This run uses the IHP SG13G2 PDK with a modified .lib file. The gates' delay, capacitance and power values were changed, so the results differ from those of the original IHP SG13G2. The other PDK files (.lef, .gds, wire RC) are unchanged.

### config.mk
export PLATFORM = ihp-sg13g2
export DESIGN_NAME = imem_bundle_responder
export DESIGN_NICKNAME = d
export VERILOG_FILES = /design/src/rtl/vliw_pkg.sv /design/src/rtl/imem_hw_ram.sv /design/src/rtl/imem_bundle_responder.sv
export SDC_FILE = /design/constraint.sdc
export NUM_CORES = 1
export LEC_CHECK = 0
export BUFFER_PORTS_ARGS = -buffer_cell sg13g2_buf_2
export CAP_MARGIN = 20
export CORE_MARGIN = 20
export CORE_UTILIZATION = 49
export CTS_BUF_LIST = sg13g2_buf_4 sg13g2_buf_8
export CTS_CLUSTER_DIAMETER = 200
export CTS_CLUSTER_SIZE = 7
export DETAILED_ROUTE_END_ITERATION = 8
export GPL_TIMING_DRIVEN = 0
export LIB_FILES = /design/modified/sg13g2_stdcell_typ_1p20V_25C.lib
export PLACE_DENSITY = 0.71
export SETUP_SLACK_MARGIN = 0.5
export SLEW_MARGIN = 10
export SYNTH_ARGS = -nofsm -noshare
export SYNTH_HDL_FRONTEND = slang
export SYNTH_SLANG_ARGS = --single-unit
export TNS_END_PERCENT = 5
### constraint.sdc
create_clock -name clk -period 2 [get_ports clk]
set_input_delay 0.1 -clock clk [delete_from_list [all_inputs] [get_ports clk]]
set_output_delay 0.1 -clock clk [all_outputs]
set_load 0.005 [all_outputs]
### src/rtl/vliw_pkg.sv
// Shared VLIW front-end types and widths.
// Used by the instruction-memory responder and its halfword RAM.
package vliw_pkg;

  localparam int INSTR1_W = 32;
  localparam int INSTR2_W = 16;
  localparam int HALF_W   = 16;

  typedef enum logic [2:0] {
    IDLE,
    RD0,
    RD1,
    RD2,
    RESP
  } imem_state_t;

  // Even-parity bit: makes the XOR of data plus parity equal zero.
  function automatic logic even_par(input logic [HALF_W-1:0] d);
    return ^d;
  endfunction

endpackage

### src/rtl/imem_hw_ram.sv
// Halfword instruction RAM: one write port, one async read port.
// Optional IMEM_PARITY_EN stores and rechecks an even-parity bit.
module imem_hw_ram
  import vliw_pkg::*;
#(
  parameter int DEPTH  = 64,
  parameter int ADDR_W = 6
) (
  input  logic              clk,
  input  logic              we,
  input  logic [ADDR_W-1:0] waddr,
  input  logic [HALF_W-1:0] wdata,
  input  logic [ADDR_W-1:0] raddr,
  output logic [HALF_W-1:0] rdata,
  output logic              rperr
);

`ifdef IMEM_PARITY_EN
  logic [HALF_W:0] mem_q [DEPTH];

  // Store data with its parity bit on top.
  always_ff @(posedge clk) begin
    if (we) begin
      mem_q[waddr] <= {even_par(wdata), wdata};
    end
  end

  assign rdata = mem_q[raddr][HALF_W-1:0];
  assign rperr = ^mem_q[raddr];
`else
  logic [HALF_W-1:0] mem_q [DEPTH];

  // Plain halfword write.
  always_ff @(posedge clk) begin
    if (we) begin
      mem_q[waddr] <= wdata;
    end
  end

  assign rdata = mem_q[raddr];
  assign rperr = 1'b0;
`endif

endmodule

### src/rtl/imem_bundle_responder.sv
// Serves one 48-bit VLIW bundle per request from three halfword reads.
// Optional IMEM_PARITY_EN reports stored-parity mismatches on resp_perr.
module imem_bundle_responder
  import vliw_pkg::*;
#(
  parameter int DEPTH  = 64,
  parameter int ADDR_W = 6
) (
  input  logic                clk,
  input  logic                reset,
  input  logic                req_valid,
  output logic                req_ready,
  input  logic [ADDR_W-1:0]   req_addr,
  output logic                resp_valid,
  input  logic                resp_ready,
  output logic [INSTR1_W-1:0] resp_instr1,
  output logic [INSTR2_W-1:0] resp_instr2,
  output logic                resp_perr,
  input  logic                ld_valid,
  output logic                ld_ready,
  input  logic [ADDR_W-1:0]   ld_addr,
  input  logic [HALF_W-1:0]   ld_data
);

  imem_state_t         state_q, state_d;
  logic [ADDR_W-1:0]   addr_q, addr_d;
  logic [INSTR1_W-1:0] instr1_q, instr1_d;
  logic [INSTR2_W-1:0] instr2_q, instr2_d;
  logic                perr_q, perr_d;
  logic                valid_q, valid_d;

  logic [ADDR_W-1:0]   rd_addr;
  logic [HALF_W-1:0]   rd_data;
  logic                rd_perr;
  logic                wr_en;

  // Port readiness: only IDLE talks to either side; the loader wins ties.
  assign ld_ready  = (state_q == IDLE) && !reset;
  assign req_ready = ld_ready && !ld_valid;
  assign wr_en     = ld_valid && ld_ready;

  // Read address walks base, base+1, base+2, wrapping mod DEPTH.
  always_comb begin
    rd_addr = addr_q;
    unique case (state_q)
      RD1:     rd_addr = addr_q + ADDR_W'(1);
      RD2:     rd_addr = addr_q + ADDR_W'(2);
      default: rd_addr = addr_q;
    endcase
  end

  imem_hw_ram #(
    .DEPTH  (DEPTH),
    .ADDR_W (ADDR_W)
  ) u_ram (
    .clk   (clk),
    .we    (wr_en),
    .waddr (ld_addr),
    .wdata (ld_data),
    .raddr (rd_addr),
    .rdata (rd_data),
    .rperr (rd_perr)
  );

  // Next-state and capture logic for the bundle sequencer.
  always_comb begin
    state_d  = state_q;
    addr_d   = addr_q;
    instr1_d = instr1_q;
    instr2_d = instr2_q;
    perr_d   = perr_q;
    valid_d  = valid_q;
    unique case (state_q)
      IDLE: begin
        if (req_valid && req_ready) begin
          addr_d  = req_addr;
          perr_d  = 1'b0;
          state_d = RD0;
        end
      end
      RD0: begin
        instr1_d[15:0] = rd_data;
        perr_d         = perr_q | rd_perr;
        state_d        = RD1;
      end
      RD1: begin
        instr1_d[31:16] = rd_data;
        perr_d          = perr_q | rd_perr;
        state_d         = RD2;
      end
      RD2: begin
        instr2_d = rd_data;
        perr_d   = perr_q | rd_perr;
        valid_d  = 1'b1;
        state_d  = RESP;
      end
      RESP: begin
        if (resp_ready) begin
          valid_d = 1'b0;
          state_d = IDLE;
        end
      end
      default: begin
        valid_d = 1'b0;
        state_d = IDLE;
      end
    endcase
  end

  // State and registered outputs; reset abandons any bundle in flight.
  always_ff @(posedge clk) begin
    if (reset) begin
      state_q  <= IDLE;
      addr_q   <= '0;
      instr1_q <= '0;
      instr2_q <= '0;
      perr_q   <= 1'b0;
      valid_q  <= 1'b0;
    end else begin
      state_q  <= state_d;
      addr_q   <= addr_d;
      instr1_q <= instr1_d;
      instr2_q <= instr2_d;
      perr_q   <= perr_d;
      valid_q  <= valid_d;
    end
  end

  assign resp_valid  = valid_q;
  assign resp_instr1 = instr1_q;
  assign resp_instr2 = instr2_q;
  assign resp_perr   = perr_q;

endmodule

### ihp-sg13g2_excerpts/config.mk
# Excerpt of ihp-sg13g2/config.mk
# The design's config.mk overrides what is set with ?=.
export DONT_USE_CELLS += \
sg13g2_lgcp_1 \
sg13g2_sighold \
sg13g2_slgcp_1 \
sg13g2_dfrbp_2
export IO_PLACER_V ?= Metal2
export IO_PLACER_H ?= Metal3
export MIN_ROUTING_LAYER    ?= Metal2
export MAX_ROUTING_LAYER    ?= Metal5
### ihp-sg13g2_excerpts/tech.lef
# Excerpt of ihp-sg13g2/lef/sg13g2_tech.lef
LAYER Metal1
  TYPE ROUTING ;
  DIRECTION HORIZONTAL ;
  PITCH 0.42 ;
  WIDTH 0.16 ;
END Metal1
LAYER Metal2
  TYPE ROUTING ;
  DIRECTION VERTICAL ;
  PITCH 0.48 ;
  WIDTH 0.20 ;
END Metal2
LAYER Metal3
  TYPE ROUTING ;
  DIRECTION HORIZONTAL ;
  PITCH 0.42 ;
  WIDTH 0.20 ;
END Metal3
LAYER Metal4
  TYPE ROUTING ;
  DIRECTION VERTICAL ;
  PITCH 0.48 ;
  WIDTH 0.20 ;
END Metal4
LAYER Metal5
  TYPE ROUTING ;
  DIRECTION HORIZONTAL ;
  PITCH 0.42 ;
  WIDTH 0.20 ;
END Metal5
# Excerpt of ihp-sg13g2/lef/sg13g2_stdcell.lef
SITE CoreSite
  CLASS CORE ;
  SIZE 0.48 BY 3.78 ;
END CoreSite
### ihp-sg13g2_excerpts/setRC.tcl
# Excerpt of ihp-sg13g2/setRC.tcl
# kohm/um and pF/um, for estimates until the routed wires are extracted.
set_layer_rc -layer Metal2 -resistance 2.53519E-03 -capacitance 1.69121E-04
set_layer_rc -layer Metal3 -resistance 1.54329E-03 -capacitance 1.82832E-04
set_layer_rc -layer Metal4 -resistance 6.31424E-04 -capacitance 1.66454E-04
set_layer_rc -layer Metal5 -resistance 6.84051E-04 -capacitance 8.57431E-05
set_wire_rc -signal -resistance 2.07259E-03 -capacitance 1.73072E-04
set_wire_rc -clock -resistance 2.48603E-03 -capacitance 1.44812E-04
### ihp-sg13g2_excerpts/modified/cells.lib
/* modified .lib (not the original values) */
/* An excerpt, not the whole library; the values are the modified ones that the flow read. It holds,
   for a selection of cell families, the type with the most instances after synthesis of run 1. It
   also covers part of the worst setup path after layout of run 1. Some of that path's arcs have
   their delay table, with only the index points near the path's slews and loads. Where several
   tables fit an arc's edges, the slowest sets its delay; tables that set no delay on this path are
   left out. The other tables are samples, cut to their first index points. Other cells, attributes
   and tables are omitted. */
/* /design/modified/sg13g2_stdcell_typ_1p20V_25C.lib (modified) */
library (sg13g2_stdcell_typ_1p20V_25C) {
  delay_model : table_lookup;
  capacitive_load_unit (1,pf);
  leakage_power_unit : "1pW";
  time_unit : "1ns";
  voltage_unit : "1V";
  nom_voltage : 1.2;
  power_lut_template (POWER_7x7ds1) {
    variable_1 : input_transition_time;
    variable_2 : total_output_net_capacitance;
  }
  lu_table_template (TIMING_DELAY_7x7ds1) {
    variable_1 : input_net_transition;
    variable_2 : total_output_net_capacitance;
  }
  power_lut_template (passive_POWER_7x1ds1) {
    variable_1 : input_transition_time;
  }
  cell (sg13g2_a21oi_1) {
    area : 9.072;
    cell_leakage_power : 70.9757;
    pin (Y) {
      direction : "output";
      function : "!((A1*A2)+B1)";
      timing () {
        related_pin : "A1";
        timing_sense : negative_unate;
        timing_type : combinational;
        cell_rise (TIMING_DELAY_7x7ds1) {
          index_1 ("0.0966, 0.174");
          index_2 ("0.001, 0.0234");
          values ( \
            "0.0704684, 0.204827", \
            "0.0841345, 0.231298" \
          );
        }
      }
    }
    pin (A1) {
      direction : "input";
      capacitance : 0.0022303;
    }
    pin (A2) {
      direction : "input";
      capacitance : 0.00225662;
    }
    pin (B1) {
      direction : "input";
      capacitance : 0.00212993;
    }
  }
  cell (sg13g2_a22oi_1) {
    area : 10.8486;
    pin (Y) {
      direction : "output";
      function : "!((A1*A2)+(B1*B2))";
      timing () {
        related_pin : "B1";
        timing_sense : negative_unate;
        timing_type : combinational;
        when : "(A1 * !A2)";
        cell_fall (TIMING_DELAY_7x7ds1) {
          index_1 ("0.0966, 0.174, 0.3294");
          index_2 ("0.001, 0.0234, 0.039");
          values ( \
            "0.0631217, 0.164682, 0.227406", \
            "0.0783271, 0.195315, 0.260967", \
            "0.0988944, 0.245512, 0.319252" \
          );
        }
      }
    }
    pin (A1) {
      direction : "input";
      capacitance : 0.00229667;
    }
    pin (A2) {
      direction : "input";
      capacitance : 0.00229081;
    }
    pin (B1) {
      direction : "input";
      capacitance : 0.00224802;
    }
    pin (B2) {
      direction : "input";
      capacitance : 0.00223139;
    }
  }
  cell (sg13g2_and2_1) {
    area : 9.072;
    cell_leakage_power : 53.6679;
    pin (X) {
      direction : "output";
      function : "(A*B)";
      timing () {
        related_pin : "A";
        timing_sense : positive_unate;
        timing_type : combinational;
        cell_rise (TIMING_DELAY_7x7ds1) {
          index_1 ("0.0186, 0.0966, 0.174");
          index_2 ("0.001, 0.0234, 0.039");
          values ( \
            "0.0716013, 0.145889, 0.193088", \
            "0.106366, 0.181705, 0.228822", \
            "0.12918, 0.205411, 0.252772" \
          );
        }
      }
    }
    pin (A) {
      direction : "input";
      capacitance : 0.00223745;
    }
    pin (B) {
      direction : "input";
      capacitance : 0.00223179;
    }
  }
  cell (sg13g2_buf_1) {
    area : 7.2576;
    cell_leakage_power : 55.1585;
    pin (X) {
      direction : "output";
      function : "A";
    }
    pin (A) {
      direction : "input";
      capacitance : 0.00194652;
    }
  }
  cell (sg13g2_buf_2) {
    area : 9.072;
    pin (X) {
      direction : "output";
      function : "A";
      timing () {
        related_pin : "A";
        timing_sense : positive_unate;
        timing_type : combinational;
        cell_rise (TIMING_DELAY_7x7ds1) {
          index_1 ("0.0186, 0.0966, 0.174, 0.3294, 0.6408");
          index_2 ("0.001, 0.0468, 0.078");
          values ( \
            "0.0756922, 0.170373, 0.229455", \
            "0.126236, 0.222376, 0.281394", \
            "0.15894, 0.257079, 0.316188", \
            "0.206269, 0.310118, 0.368264", \
            "0.271265, 0.388461, 0.445997" \
          );
        }
      }
    }
    pin (A) {
      direction : "input";
      capacitance : 0.00225256;
    }
  }
  cell (sg13g2_dfrbpq_1) {
    area : 48.9888;
    cell_leakage_power : 301.204;
    pin (Q) {
      direction : "output";
      function : "IQ";
      timing () {
        related_pin : "CLK";
        timing_sense : non_unate;
        timing_type : rising_edge;
        cell_rise (TIMING_DELAY_7x7ds1) {
          index_1 ("0.0186, 0.0966, 0.174");
          index_2 ("0.001, 0.0234, 0.039");
          values ( \
            "0.225089, 0.319041, 0.381416", \
            "0.279192, 0.373971, 0.436513", \
            "0.316155, 0.41076, 0.473286" \
          );
        }
      }
    }
    pin (CLK) {
      direction : "input";
      capacitance : 0.00238192;
      internal_power () {
        rise_power (passive_POWER_7x1ds1) {
          index_1 ("0.0186, 0.0966");
          values ( \
            "0.013919, 0.0134322" \
          );
        }
      }
    }
    pin (D) {
      direction : "input";
      capacitance : 0.00122087;
    }
    pin (RESET_B) {
      direction : "input";
      capacitance : 0.00437453;
    }
    ff (IQ,IQN) {
      clear : "RESET_B'";
      clocked_on : "CLK";
      next_state : "D";
    }
  }
  cell (sg13g2_inv_1) {
    area : 5.4432;
    cell_leakage_power : 37.8019;
    pin (Y) {
      direction : "output";
      function : "!(A)";
      timing () {
        related_pin : "A";
        timing_sense : negative_unate;
        timing_type : combinational;
        cell_rise (TIMING_DELAY_7x7ds1) {
          index_1 ("0.0186, 0.0966, 0.174");
          index_2 ("0.001, 0.0234, 0.039");
          values ( \
            "0.0257059, 0.106121, 0.160171", \
            "0.0497917, 0.159224, 0.215427", \
            "0.0618241, 0.201288, 0.264046" \
          );
        }
      }
    }
    pin (A) {
      direction : "input";
      capacitance : 0.00226529;
    }
  }
  cell (sg13g2_mux2_1) {
    area : 18.144;
    cell_leakage_power : 177.364;
    pin (X) {
      direction : "output";
      function : "(!S*A0)+(S*A1)";
      timing () {
        related_pin : "A0";
        timing_sense : positive_unate;
        timing_type : combinational;
        cell_rise (TIMING_DELAY_7x7ds1) {
          index_1 ("0.0186, 0.0966, 0.174");
          index_2 ("0.001, 0.0234, 0.039");
          values ( \
            "0.0925374, 0.175255, 0.227248", \
            "0.134134, 0.217242, 0.269348", \
            "0.162441, 0.246594, 0.298868" \
          );
        }
      }
      internal_power () {
        related_pin : "S";
        rise_power (POWER_7x7ds1) {
          index_1 ("0.0186, 0.0966, 0.174");
          index_2 ("0.001, 0.0234, 0.039");
          values ( \
            "0.0144321, 0.0150372, 0.0150809", \
            "0.0142868, 0.0148613, 0.0149542", \
            "0.0142372, 0.0146991, 0.0147971" \
          );
        }
      }
    }
    pin (A0) {
      direction : "input";
      capacitance : 0.002002;
    }
    pin (A1) {
      direction : "input";
      capacitance : 0.00207692;
    }
    pin (S) {
      direction : "input";
      capacitance : 0.00363622;
    }
  }
  cell (sg13g2_nand2_1) {
    area : 7.2576;
    cell_leakage_power : 65.8089;
    pin (Y) {
      direction : "output";
      function : "!(A*B)";
      timing () {
        related_pin : "A";
        timing_sense : negative_unate;
        timing_type : combinational;
        cell_rise (TIMING_DELAY_7x7ds1) {
          index_1 ("0.0186, 0.0966");
          index_2 ("0.001, 0.0234");
          values ( \
            "0.0184016, 0.0703568", \
            "0.0354015, 0.104906" \
          );
        }
      }
      internal_power () {
        related_pin : "B";
        rise_power (POWER_7x7ds1) {
          index_1 ("0.0186, 0.0966");
          index_2 ("0.001, 0.0234, 0.039");
          values ( \
            "0.00287722, 0.00309485, 0.00305844", \
            "0.00265221, 0.00289405, 0.00290172" \
          );
        }
      }
    }
    pin (A) {
      direction : "input";
      capacitance : 0.00265506;
    }
    pin (B) {
      direction : "input";
      capacitance : 0.00273987;
    }
  }
  cell (sg13g2_nor2_1) {
    area : 7.2576;
    cell_leakage_power : 67.168;
    pin (Y) {
      direction : "output";
      function : "!(A+B)";
    }
    pin (A) {
      direction : "input";
      capacitance : 0.00234132;
    }
    pin (B) {
      direction : "input";
      capacitance : 0.00224768;
    }
  }
  cell (sg13g2_nor3_1) {
    area : 9.072;
    pin (Y) {
      direction : "output";
      function : "!(A+B+C)";
      timing () {
        related_pin : "A";
        timing_sense : negative_unate;
        timing_type : combinational;
        cell_fall (TIMING_DELAY_7x7ds1) {
          index_1 ("0.0966, 0.174, 0.3294");
          index_2 ("0.001, 0.0234, 0.039");
          values ( \
            "0.0460244, 0.0980249, 0.125955", \
            "0.0604356, 0.126192, 0.158615", \
            "0.0802175, 0.16902, 0.209953" \
          );
        }
      }
    }
    pin (A) {
      direction : "input";
      capacitance : 0.00231845;
    }
    pin (B) {
      direction : "input";
      capacitance : 0.00232714;
    }
    pin (C) {
      direction : "input";
      capacitance : 0.00223205;
    }
  }
  cell (sg13g2_o21ai_1) {
    area : 9.072;
    cell_leakage_power : 75.984;
    pin (Y) {
      direction : "output";
      function : "!((A1+A2)*B1)";
      timing () {
        related_pin : "A1";
        timing_sense : negative_unate;
        timing_type : combinational;
        cell_fall (TIMING_DELAY_7x7ds1) {
          index_1 ("0.0186, 0.0966, 0.174, 0.3294");
          index_2 ("0.001, 0.0234");
          values ( \
            "0.0532941, 0.162592", \
            "0.084194, 0.203038", \
            "0.103369, 0.237243", \
            "0.12819, 0.292731" \
          );
        }
      }
    }
    pin (A1) {
      direction : "input";
      capacitance : 0.00229265;
    }
    pin (A2) {
      direction : "input";
      capacitance : 0.00227161;
    }
    pin (B1) {
      direction : "input";
      capacitance : 0.00218255;
    }
  }
  cell (sg13g2_or2_1) {
    area : 9.072;
    cell_leakage_power : 45.958;
    pin (X) {
      direction : "output";
      function : "(A+B)";
      timing () {
        related_pin : "A";
        timing_sense : positive_unate;
        timing_type : combinational;
        cell_rise (TIMING_DELAY_7x7ds1) {
          index_1 ("0.0186, 0.0966");
          index_2 ("0.001, 0.0234");
          values ( \
            "0.059185, 0.128458", \
            "0.0982069, 0.168029" \
          );
        }
      }
    }
    pin (A) {
      direction : "input";
      capacitance : 0.00234531;
    }
    pin (B) {
      direction : "input";
      capacitance : 0.00218226;
    }
  }
  cell (sg13g2_tiehi) {
    area : 7.2576;
    cell_leakage_power : 45.2916;
    pin (L_HI) {
      direction : "output";
      function : "1";
    }
  }
  cell (sg13g2_xnor2_1) {
    area : 14.5152;
    cell_leakage_power : 148.023;
    pin (Y) {
      direction : "output";
      function : "!(A^B)";
      timing () {
        related_pin : "A";
        timing_sense : non_unate;
        timing_type : combinational;
        cell_rise (TIMING_DELAY_7x7ds1) {
          index_1 ("0.0186, 0.0966");
          index_2 ("0.001, 0.0234, 0.039");
          values ( \
            "0.0707149, 0.24234, 0.359251", \
            "0.106519, 0.284158, 0.401543" \
          );
        }
      }
    }
    pin (A) {
      direction : "input";
      capacitance : 0.00556557;
    }
    pin (B) {
      direction : "input";
      capacitance : 0.00503743;
    }
  }
}
Results with the modified .lib:
# Word level (Yosys, flattened, before mapping)
# Memory sizes are Yosys's and may differ from the RTL's.
# Cells that the tools add are included.
# W data, S select, Z words.
# totals
ff_bits	58
latch_bits	0
ramBits	1024
romBits	0
in_bits	33
wordCells	35
memories	1
# classes
n_addsub	2
multipliers	0
div_mod_pow	0
magnitude_cmp	0
eq_ne	6
shifts	0
mux	8
bitwise	1
n_reduce_logical	11
# mem_list
name	words	word_bits	read_ports	rd_ports_with_merged_regs	wr	line_no	rtl
u_ram.mem_q	64	16	1	0	1	imem_hw_ram.sv:31	logic [HALF_W-1:0] mem_q [DEPTH];
# ops
operator	count
$pmux W3 S5	1
$pmux W6 S2	1
$add A6 B1 Y6 const B	1
$add A6 B2 Y6 const B	1
$eq A3 B2 Y1 const B	2
$mux W3	2
$reduce_and A2 Y1	3
$logic_and A1 B1 Y1	4
$eq A3 B1 Y1 const B	1
$eq A3 B3 Y1 const B	1
$logic_not A3 Y1	1
$mux W1	3
$pmux W1 S3	1
$reduce_or A3 Y1	1
$logic_not A1 Y1	2
$ne A2 B1 Y1 const B	1
$ne A2 B2 Y1 const B	1
$not A1 Y1	1

# Depth between registers and ports, before layout
# Gate-level depths: netlist of run 1.
# logic_depth
word_depth	6
ltp_mapped	17

# By module
# A second synthesis of run 1 with hierarchy kept.
# unflattened
hier_cells	3245
area_unflattened_um2	94529.9
# by_module_without_submodules
mod	n_inst	cells_per_inst	area_per_inst_um2	seq_area_each_um2
imem_hw_ram	1	2976	89418.7	50164.5
imem_bundle_responder	1	269	5111.2	2890.3

# Worst setup path before layout of run 1
# Ideal clock, no wire load.
# synth_timing
path_type	reg-to-reg
start	register state_q[1]
end	register instr1_q[11] (netlist: resp_instr1[11])
arrival_time_ns	1.894
setup_slack_ns	-0.079
stages_incl_launch_ff	16
path_buffers	7
period_less_slack_ns	2.079
cell_sequence	dfrbpq_1 buf_8 nor2b_1 buf_8 a21oi_1 buf_4 nor2_1 buf_8 buf_16 buf_4 mux4_1 a22oi_1 nand3_1 a22oi_1 buf_1 a21oi_1
# synth_between
elab_chain_cells	3
elab_cells_between_ends	5
# synth_lines
element	line_no	rtl
start, declared	imem_bundle_responder.sv:25	imem_state_t state_q, state_d;
start signal, assigned	imem_bundle_responder.sv:120	state_q <= state_d;
$eq A3 B2 Y1	imem_bundle_responder.sv:45	unique case (state_q)
$pmux W6 S2	imem_bundle_responder.sv:45	
$mem_v2 Z64 W16	--	
end signal, assigned	imem_bundle_responder.sv:122	instr1_q <= instr1_d;
end, declared	imem_bundle_responder.sv:27	logic [INSTR1_W-1:0] instr1_q, instr1_d;
# Parallel ways exist; a longest one is shown, timed or not.
# A chain may end at the register's enable or synchronous reset.

# Final worst setup path of run 1
# layout_timing
start	register addr_q[2]
end	register instr1_q[17] (netlist: resp_instr1[17])
# layout_between
elab_chain_cells	3
elab_cells_between_ends	4
# layout_lines
element	line_no	rtl
start, declared	imem_bundle_responder.sv:26	logic [ADDR_W-1:0] addr_q, addr_d;
start signal, assigned	imem_bundle_responder.sv:121	addr_q <= addr_d;
$add A6 B2 Y6 / $add A6 B1 Y6 (equally long branches)	imem_bundle_responder.sv:47, imem_bundle_responder.sv:46	
$pmux W6 S2 (*)	imem_bundle_responder.sv:45	
$mem_v2 Z64 W16 (*)	--	
# Mark *: on every way between the ends. The rest lies on a longest branch, timed or not.

# Cells and area after synthesis of run 1, for the excerpt's cell types
# synth_cells_by_type
cell	count	area_um2
dfrbpq_1	1082	53005.9
mux2_1	1057	19178.2
nand2_1	359	2605.5
o21ai_1	214	1941.4
buf_1	200	1451.5
a21oi_1	165	1496.9
nor2_1	100	725.8
buf_2	85	771.1
a22oi_1	68	737.7
inv_1	64	348.4
and2_1	40	362.9
nor3_1	36	326.6
or2_1	34	308.4
xnor2_1	7	101.6
tiehi	1	7.3
types not in the excerpt (21)	842	14328.3
all cells	4354	97697.4

# Slew, load and delay along the final worst setup path of run 1
# Loads are pin plus wire capacitance. Wire resistance can move a delay away from a plain table lookup.
# layout_path_start
path_type	reg-to-reg
launch_clk_at_ns	0.6529
# layout_arcs
cell	arc	edge_in_out	input_wire_delay_ns	input_transition_ns	output_load_pF	arc_delay_ns
dfrbpq_1	CLK to Q	rise to rise	0.0000	0.0405	0.0087	0.2726
buf_4	A to X	rise to rise	0.0001	0.0650	0.0339	0.1653
buf_4	A to X	rise to rise	0.0010	0.0676	0.0146	0.1462
buf_2	A to X	rise to rise	0.0001	0.0450	0.0429	0.1796
buf_4	A to X	rise to rise	0.0003	0.1296	0.0278	0.1992
buf_2	A to X	rise to rise	0.0003	0.0636	0.0776	0.2577
nor3_1	A to Y	rise to fall	0.0024	0.2212	0.0052	0.0799
buf_1	A to X	fall to fall	0.0000	0.0527	0.0416	0.2199
buf_1	A to X	fall to fall	0.0007	0.1805	0.0710	0.3651
a221oi_1	A2 to Y	fall to rise	0.0006	0.3011	0.0038	0.2147
o21ai_1	A1 to Y	rise to fall	0.0000	0.1340	0.0173	0.1851
a21oi_1	A1 to Y	fall to rise	0.0004	0.1444	0.0170	0.1807
a22oi_1	B1 to Y	rise to fall	0.0004	0.1794	0.0166	0.1609
a22oi_1	B1 to Y	fall to rise	0.0003	0.1818	0.0469	0.3869
buf_2	A to X	rise to rise	0.0027	0.4055	0.0173	0.2602
a21oi_2	A2 to Y	rise to fall	0.0001	0.0782	0.0044	0.0677
# layout_capture
arrival_time_ns	4.0040
required_ns	2.4701
setup_slack_ns	-1.5340

Results with the modified .lib:
==> results of run 1 <==
==> worst reg2reg max path: cells and delay by family (launching register included) <==
family | cells | stage delay, ps
and+or+nand+nor | 1 | 80
buffers and inverters | 8 | 1810
DFF | 1 | 270
AOI/OAI and AO/OA | 6 | 1210
==> flip-flops by register name, indices dropped and copies added (netlist names) <==
| signal | cells |
|---|---|
| resp_valid | 1 |
| resp_instr1 | 32 |
| addr_q | 6 |
| state_q | 3 |
| resp_instr2 | 16 |
| u_ram.mem_q | 1024 |
==> layout make-up <==
type | count | area share
plain buffers | 516 | 0.0765
multi-input cells | 2690 | 0.312
repair buffers | 590 | 0.0734
flip-flops and latches | 1082 | 0.431
tie cells | 1083 | 0.0639
clock buffers | 210 | 0.0403
inverters | 64 | 0.00290
==> worst max-delay path by stage <==
stage / start / endpoint / cells past startpoint
after global placement: state_q[1]$_SDFFE_PP0P_ / resp_instr1[13]$_SDFFE_PP0P_ / 16
final: addr_q[2]$_SDFFE_PP0P_ / resp_instr1[17]$_SDFFE_PP0P_ / 15
after detailed placement: addr_q[0]$_SDFFE_PP0P_ / resp_instr2[10]$_SDFFE_PP0P_ / 21
after global routing: addr_q[0]$_SDFFE_PP0P_ / resp_instr1[13]$_SDFFE_PP0P_ / 20
after CTS: addr_q[0]$_SDFFE_PP0P_ / resp_instr1[13]$_SDFFE_PP0P_ / 20
after floorplan: state_q[2]$_SDFFE_PP0P_ / resp_instr1[24]$_SDFFE_PP0P_ / 16
==> layout by cell type (no fill, tap or decap), types with 32 or more instances in the layout <==
| cell | count |
|---|---|
| nand3_1 | 210 |
| o21ai_1 | 214 |
| a22oi_1 | 68 |
| dfrbpq_1 | 1082 |
| nand4_1 | 78 |
| inv_1 | 61 |
| a21oi_1 | 135 |
| buf_2 | 197 |
| mux4_1 | 135 |
| mux2_1 | 1056 |
| tiehi | 1082 |
| buf_4 | 98 |
| buf_16 | 160 |
| or2_1 | 33 |
| a221oi_1 | 51 |
| buf_8 | 390 |
| nor2_1 | 71 |
| dlygate4sd3_1 | 35 |
| nand2_1 | 348 |
| buf_1 | 436 |
| and2_1 | 40 |
| nand3b_1 | 32 |
==> report_power, final <==
| group | total [mW] | internal [mW] | switching (mW) |
|---|---|---|---|
| logic | 5.99 | 3.41 | 2.58 |
| clock network | 15.4 | 9.78 | 5.61 |
| registers | 40.1 | 39.5 | 0.576 |
| total | 61.5 | 52.7 | 8.77 |
==> metrics by stage <==
step,area (sq um),instances,hold slack [ps]
after floorplan,106000,5435,212
after global placement,106000,5496,309
after detailed placement,109000,5875,311
after CTS,118000,6170,8.60
after global routing,123000,6235,13.1
final,123000,6235,33.1
==> per-layer routing <==
metal | GRT usage | up-vias | share of wire
Metal1 | - | 19300 | -
Metal2 | 0.373 | 21200 | 0.41
Metal3 | 0.285 | 3293 | 0.44
Metal4 | 0.0463 | 401 | 0.13
Metal5 | 0.00569 | - | 0.019
==> repair_timing <==
item,in CTS,in global routing
hold endpoints to repair,72,8
hold buffers,33,2
gates resized for setup,484,454
pin swaps,58,54
setup buffers,52,63
setup endpoints to repair,1084,1084
==> cells by family after synthesis <==
family	count (synthesis)
xor+xnor	8
flops	1082
compound gates	521
other cells	2
buf+inv	580
simple gates	969
mux	1192
==> summary.txt, run 1 <==
Power and ir drop
  – Max VDD drop: 17100 uV
  – Total Power: 61.5 mW
  – Power density over cell area: 500 nW/um^2
  – Pleak: 4120 nW

Run status
  – Status: finished, violations left
  – Violated checks: max-fanout violations, negative setup slack

Synth
  – Most common cell in the netlist: dfrbpq_1
  – #FFs+latches synth: 1082
  – Synthesized area: 97700 sq um
  – Synth cell count leaders: dfrbpq_1 (1082), mux2_1 (1057), nand2_1 (359)
  – Post-synthesis sequential area ratio: 0.543
  – Synth top area cells: dfrbpq_1 (54%), mux2_1 (20%), mux4_1 (5.3%)
  – Syn. warnings: 1
  – Multiplexer share of the synthesized area: 0.249
  – Cell taking the most area after synthesis: dfrbpq_1
  – Ys flop type: dfrbpq_1
  – Simple-gate share of the synthesized area: 0.0859
  – Largest family of logic cells by synthesized area: multiplexers
  – XOR/XNOR share of the synthesized area: 0.00119
  – Top cell type's share of synthesized area: 0.543
  – Synth cell types: 36
  – Mean Syn Cell Area: 22.4 sq um
  – Compound-Gate Fraction of Synth Area: 0.0533
  – Cells after synthesis: 4354

Clock network
  – Root buf cell: buf_8
  – TritonCTS buffer count: 204
  – Clock Path Buffers: 4
  – Clock Latency Late Sink: 660 ps
  – CTS tree: done
  – CTS clk-pin slew, worst paths: 40 ps
  – H-tree depth: 5
  – Clock sinks: 1082

Timing
  – Max-fanout violation count: 1
  – Worst Tran Pin Value: 660 ps
  – Setup TNS: -202300 ps
  – Max Clock Skew: 24.6 ps
  – Final setup margin: -1530 ps
  – Final hold viol count: 0
  – Fmax: 0.283 GHz
  – Rel. slew slack: 0.737
  – Final setup fails: 702
  – Final worst-path cycle share: 1.77
  – Slew Viols, Final: 0
  – Tmin final: 3530 ps
  – RSZ-0062 raised after global routing: true

Final layout
  – Share of cells above drive strength 1: 0.150
  – Core Util, Final: 0.624
  – Area occupied by registers: 53000 sq um
  – Nets: 6264
  – Multi-input gate area: 38400 sq um
  – Fillers: 8990
  – Synthesis-to-layout area growth: 25.9%
  – Antenna Cells: 0

Setup path
  – Crit-path slowest cell: a22oi_1
  – FF-to-FF Start: addr_q[2]$_SDFFE_PP0P_
  – CP required: 2470 ps
  – Reg2Reg Capture Point: resp_instr1[17]$_SDFFE_PP0P_
  – Worst-case reg-to-reg path depth: 15
  – WP buf/inv: 8
  – Worst path cell trace: buf_4, buf_4, buf_2, buf_4, buf_2, nor3_1, buf_1, buf_1, a221oi_1, o21ai_1, a21oi_1, a22oi_1, a22oi_1, buf_2, a21oi_2
  – Crit-path leading delay family: buffers and inverters
  – Critical Path Source Type: register
  – R2R Setup Slk: -1530 ps
  – Crit path largest cell delay: 390 ps
  – Worst-path fanout max: 8
  – Kind of critical path: register to register
  – Crit path capture type: register
  – Critical path arrival: 4000 ps

Floorplanning
  – I/O pins: 85
  – Die Area: 237000 sq um
  – Tap cell count: 0
  – Core ar.: 197000 sq um
  – Starting Density: 0.495
  – Row cnt: 117
  – Die H: 487 um
  – Overall die width: 487 um

Global route
  – Gr usage total: 0.174
  – Maximum number of pins on one net before global-route repair: 17
  – Total gr overflow: 0
  – Number of global-route vias before repair: 41500
  – Initial antenna violation count: 2
  – First-pass GRT wire length: 429000 um

Placed design
  – Port Buffers: 61
  – Post-Place Setup Slack: -4140 ps
  – GPL Wtd Cong: 0.558
  – DP HPWL: 262000 um

Detailed routing
  – DRC: 0
  – Metal4 wire length: 44700 um
  – Vias/cell: 7.08
  – Drt wl/cell: 53.3 um
  – DR vias: 44200
  – First-pass detailed-route iteration total: 7
  – DRT Wirelength: 333000 um
  – Wl on Metal2: 135000 um
  – Drt initial violations: 5295
  – Metal3 WL post-DR: 146000 um
  – Number of antenna-violating nets in the routed design: 0

Worst hold path
  – Hold Path Sink: u_ram.mem_q[2][11]$_DFFE_PP_
  – Min-Delay Startpoint: ld_data[11]
  – Hold path depth: 3
  – Hold Crit Class: input pin to register

Flow run
  – Max-cap violation count: 0
(Power assumes the default switching activity.)
==> run 2, diff against run 1 <==
Settings changed: PLACE_DENSITY 0.71 to 0.75.
Clock period 2 ns to 3.4 ns, I/O delays scaled along.
Results with the modified .lib:
==> summary.txt, run 2 (synthesis results as in run 1) <==
Floorplanning
  – Tap cell count: 0 (unchanged)
  – I/O pins: 85 (unchanged)
  – Core ar.: 197000 sq um (unchanged)
  – Row cnt: 117 (unchanged)
  – Overall die width: 487 um (unchanged)
  – Die Area: 237000 sq um (unchanged)
  – Starting Density: 0.495 (unchanged)
  – Die H: 487 um (unchanged)

Worst hold path
  – Hold path depth: 6 (+3)
  – Hold Crit Class: input pin to register

Clock network
  – Root buf cell: buf_8
  – Clock Latency Late Sink: 660 ps (about the same)
  – Clock Path Buffers: 4 (unchanged)
  – CTS clk-pin slew, worst paths: 40 ps (about the same)
  – TritonCTS buffer count: 204 (unchanged)
  – H-tree depth: 5 (unchanged)
  – Clock sinks: 1082 (unchanged)
  – CTS tree: done

Setup path
  – Kind of critical path: register to register
  – Crit-path slowest cell: buf_2
  – Worst path cell trace: buf_8, buf_16, buf_1, o21ai_1, buf_2, nand2_2, buf_8, buf_4, buf_8, buf_2, mux4_1, a22oi_1, nand3_1, a22oi_1, buf_2, a21oi_2
  – Critical Path Source Type: register
  – CP required: 3850 ps (+1380 ps)
  – Number of stages on the worst setup path: 16 (+1)
  – Worst-path fanout max: 8 (unchanged)
  – Worst-case reg-to-reg path depth: 16 (+1)
  – Crit path capture type: register
  – WP buf/inv: 9 (+1)
  – Critical path arrival: 3800 ps (-200 ps)
  – Crit-path leading delay family: buffers and inverters
  – Crit path largest cell delay: 350 ps (-40 ps)

Power and ir drop
  – Sw Ratio: 0.142 (-0.000174)
  – Comb pwr share: 0.097 (about the same)
  – Int Power: 31.0 mW (-41%)
  – Power density over cell area: 304 nW/um^2 (-39%)
  – Sequential share of power: 0.652 (about the same)
  – Clock share of power: 0.251 (about the same)
  – Pleak: 4230 nW (+2.6%)
  – Max VDD drop: 10800 uV (-37%)
  – P_sw: 5.15 mW (-41%)

Timing
  – Fmax: 0.299 GHz (+5.7%)
  – Tmin final: 3340 ps (-189 ps)
  – Final setup margin: 55.2 ps (+1590 ps)
  – Max-fanout violation count: 1 (unchanged)
  – Max Clock Skew: 31.6 ps (+7.02 ps)
  – Slew Viols, Final: 0 (unchanged)
  – RSZ-0062 raised after global routing: true
  – Final worst-path cycle share: 0.984 (-0.783)
  – Final hold viol count: 0 (unchanged)
  – Final setup fails: 0 (-100%)
  – Worst Tran Pin Value: 794 ps (+134 ps)
  – Rel. slew slack: 0.683 (-0.0533)

Detailed routing
  – DR vias: 44000 (-0.29%)
  – Drt wl/cell: 52.6 um (-1.5%)
  – First-pass detailed-route iteration total: 5 (-2)
  – DRC: 0 (unchanged)
  – Number of antenna-violating nets in the routed design: 0 (unchanged)
  – Vias/cell: 7.09 (about the same)
  – Drt initial violations: 4992 (-5.7%)
  – DRT Wirelength: 327000 um (-1.8%)

Global route
  – First-pass GRT wire length: 429000 um (-0.13%)
  – Initial antenna violation count: 0 (-2)
  – Total gr overflow: 0 (unchanged)
  – Maximum number of pins on one net before global-route repair: 17 (unchanged)
  – Number of global-route vias before repair: 41600 (+0.29%)
  – Gr usage total: 0.173 (-0.000932)

Final layout
  – Most frequent cells in the layout: tiehi (1082), dfrbpq_1 (1081), mux2_1 (1056), buf_1 (463), nand2_1 (355)
  – Synthesis-to-layout area growth: 21.7%
  – Most common cell after layout, fill and taps aside: tiehi
  – Nets: 6241 (-0.37%)
  – Largest register by flop count: u_ram.mem_q
  – Core Util, Final: 0.603 (-0.0211)
  – Max reg flops: 1024 (unchanged)
  – Share of cells above drive strength 1: 0.137 (-0.0125)
  – Non-filler instance count after layout: 6213 (-0.35%)

Run status
  – Status: finished, violations left
  – Violated checks: max-fanout violations

Flow run
  – Max-cap violation count: 0 (unchanged)

Placed design
  – Post-Place Setup Slack: -2510 ps (+1630 ps)
  – DP HPWL: 259000 um (-1.4%)
  – GPL Wtd Cong: 0.558 (about the same)
  – Port Buffers: 61 (unchanged)
  – Placed Cells: 5874 (-0.017%)
run 2: changes by cell type in the layout (fill, tap and decap cells not counted), moves of 24 or more:
| cell | delta |
|---|---|
| buf_1 | +27 |
| buf_16 | -88 |
| buf_4 | +100 |
| buf_8 | -76 |
| nor2_1 | +24 |
| nor2_2 | -24 |
run 2: worst paths after layout:
kind	slack, ps	to	from
worst max-delay path	60	resp_instr2[7]$_SDFFE_PP0P_	addr_q[0]$_SDFFE_PP0P_
worst min-delay path	110	state_q[0]$_SDFFE_PP0P_	ld_valid
worst max register to register	60	resp_instr2[7]$_SDFFE_PP0P_	addr_q[0]$_SDFFE_PP0P_
worst min register to register	380	resp_instr1[21]$_SDFFE_PP0P_	resp_instr1[21]$_SDFFE_PP0P_
run 2: cell type report:
| class | count | area (sq um) |
|---|---|---|
| Antenna cell | 1 | 5.44 |
| Clock buffer | 210 | 4950 |
| Tie cell | 1083 | 7860 |
| Fill cell | 9396 | 78300 |
| Timing Repair Buffer | 567 | 7300 |
| Buffer | 516 | 7120 |
| Sequential cell | 1082 | 53000 |
| Inverter | 64 | 348 |
| Multi-Input combinational cell | 2690 | 38300 |
run 2: metrics by stage:
| stage | instance area (sq um) | power [mW] | TNS, ps | hold WS, ps |
|---|---|---|---|---|
| after floorplan | 106000 | 25.8 | 0 | 282 |
| after global placement | 106000 | 26.6 | -930 | 357 |
| after detailed placement | 109000 | 26.9 | -99650 | 366 |
| after CTS | 118000 | 35.8 | 0 | 48.0 |
| after global routing | 119000 | 36.6 | 0 | 56.8 |
| final | 119000 | 36.2 | 0 | 109 |
run 2: routing by layer:
| layer | GRT usage | wire length (um) | vias to the layer above |
|---|---|---|---|
| Metal1 | - | - | 19200 |
| Metal5 | 0.00965 | 6710 | - |
| Metal3 | 0.276 | 143000 | 3363 |
| Metal2 | 0.369 | 132000 | 21100 |
| Metal4 | 0.0516 | 45700 | 329 |
run 2: what timing repair did:
item / CTS / global route
resized for setup: 472 / 77
setup endpoints to repair: 598 / 515
setup buffers: 84 / 11
hold buffers: 32 / 0
hold endpoints to repair: 34 / 0
pin swaps: 62 / 28
run 2: worst register-to-register path: stages, from the launching register on:
cell and delay [ps]:
dfrbpq_2 280, buf_8 110, buf_16 90, buf_1 160, o21ai_1 230, buf_2 220
nand2_2 40, buf_8 110, buf_4 180, buf_8 170, buf_2 360, mux4_1 260
a22oi_1 100, nand3_1 220, a22oi_1 320, buf_2 240, a21oi_2 60
run 2: power by group through the flow:
stage / clock [mW] / combinational, mW / sequential [mW]
3_3_place_gp: 0 / 2.76 / 23.8
2_1_floorplan: 0 / 2.07 / 23.7
3_5_place_dp: 0 / 3.03 / 23.9
6_report: 9.07 / 3.53 / 23.6
5_1_grt: 9.37 / 3.64 / 23.6
4_1_cts: 8.87 / 3.36 / 23.6
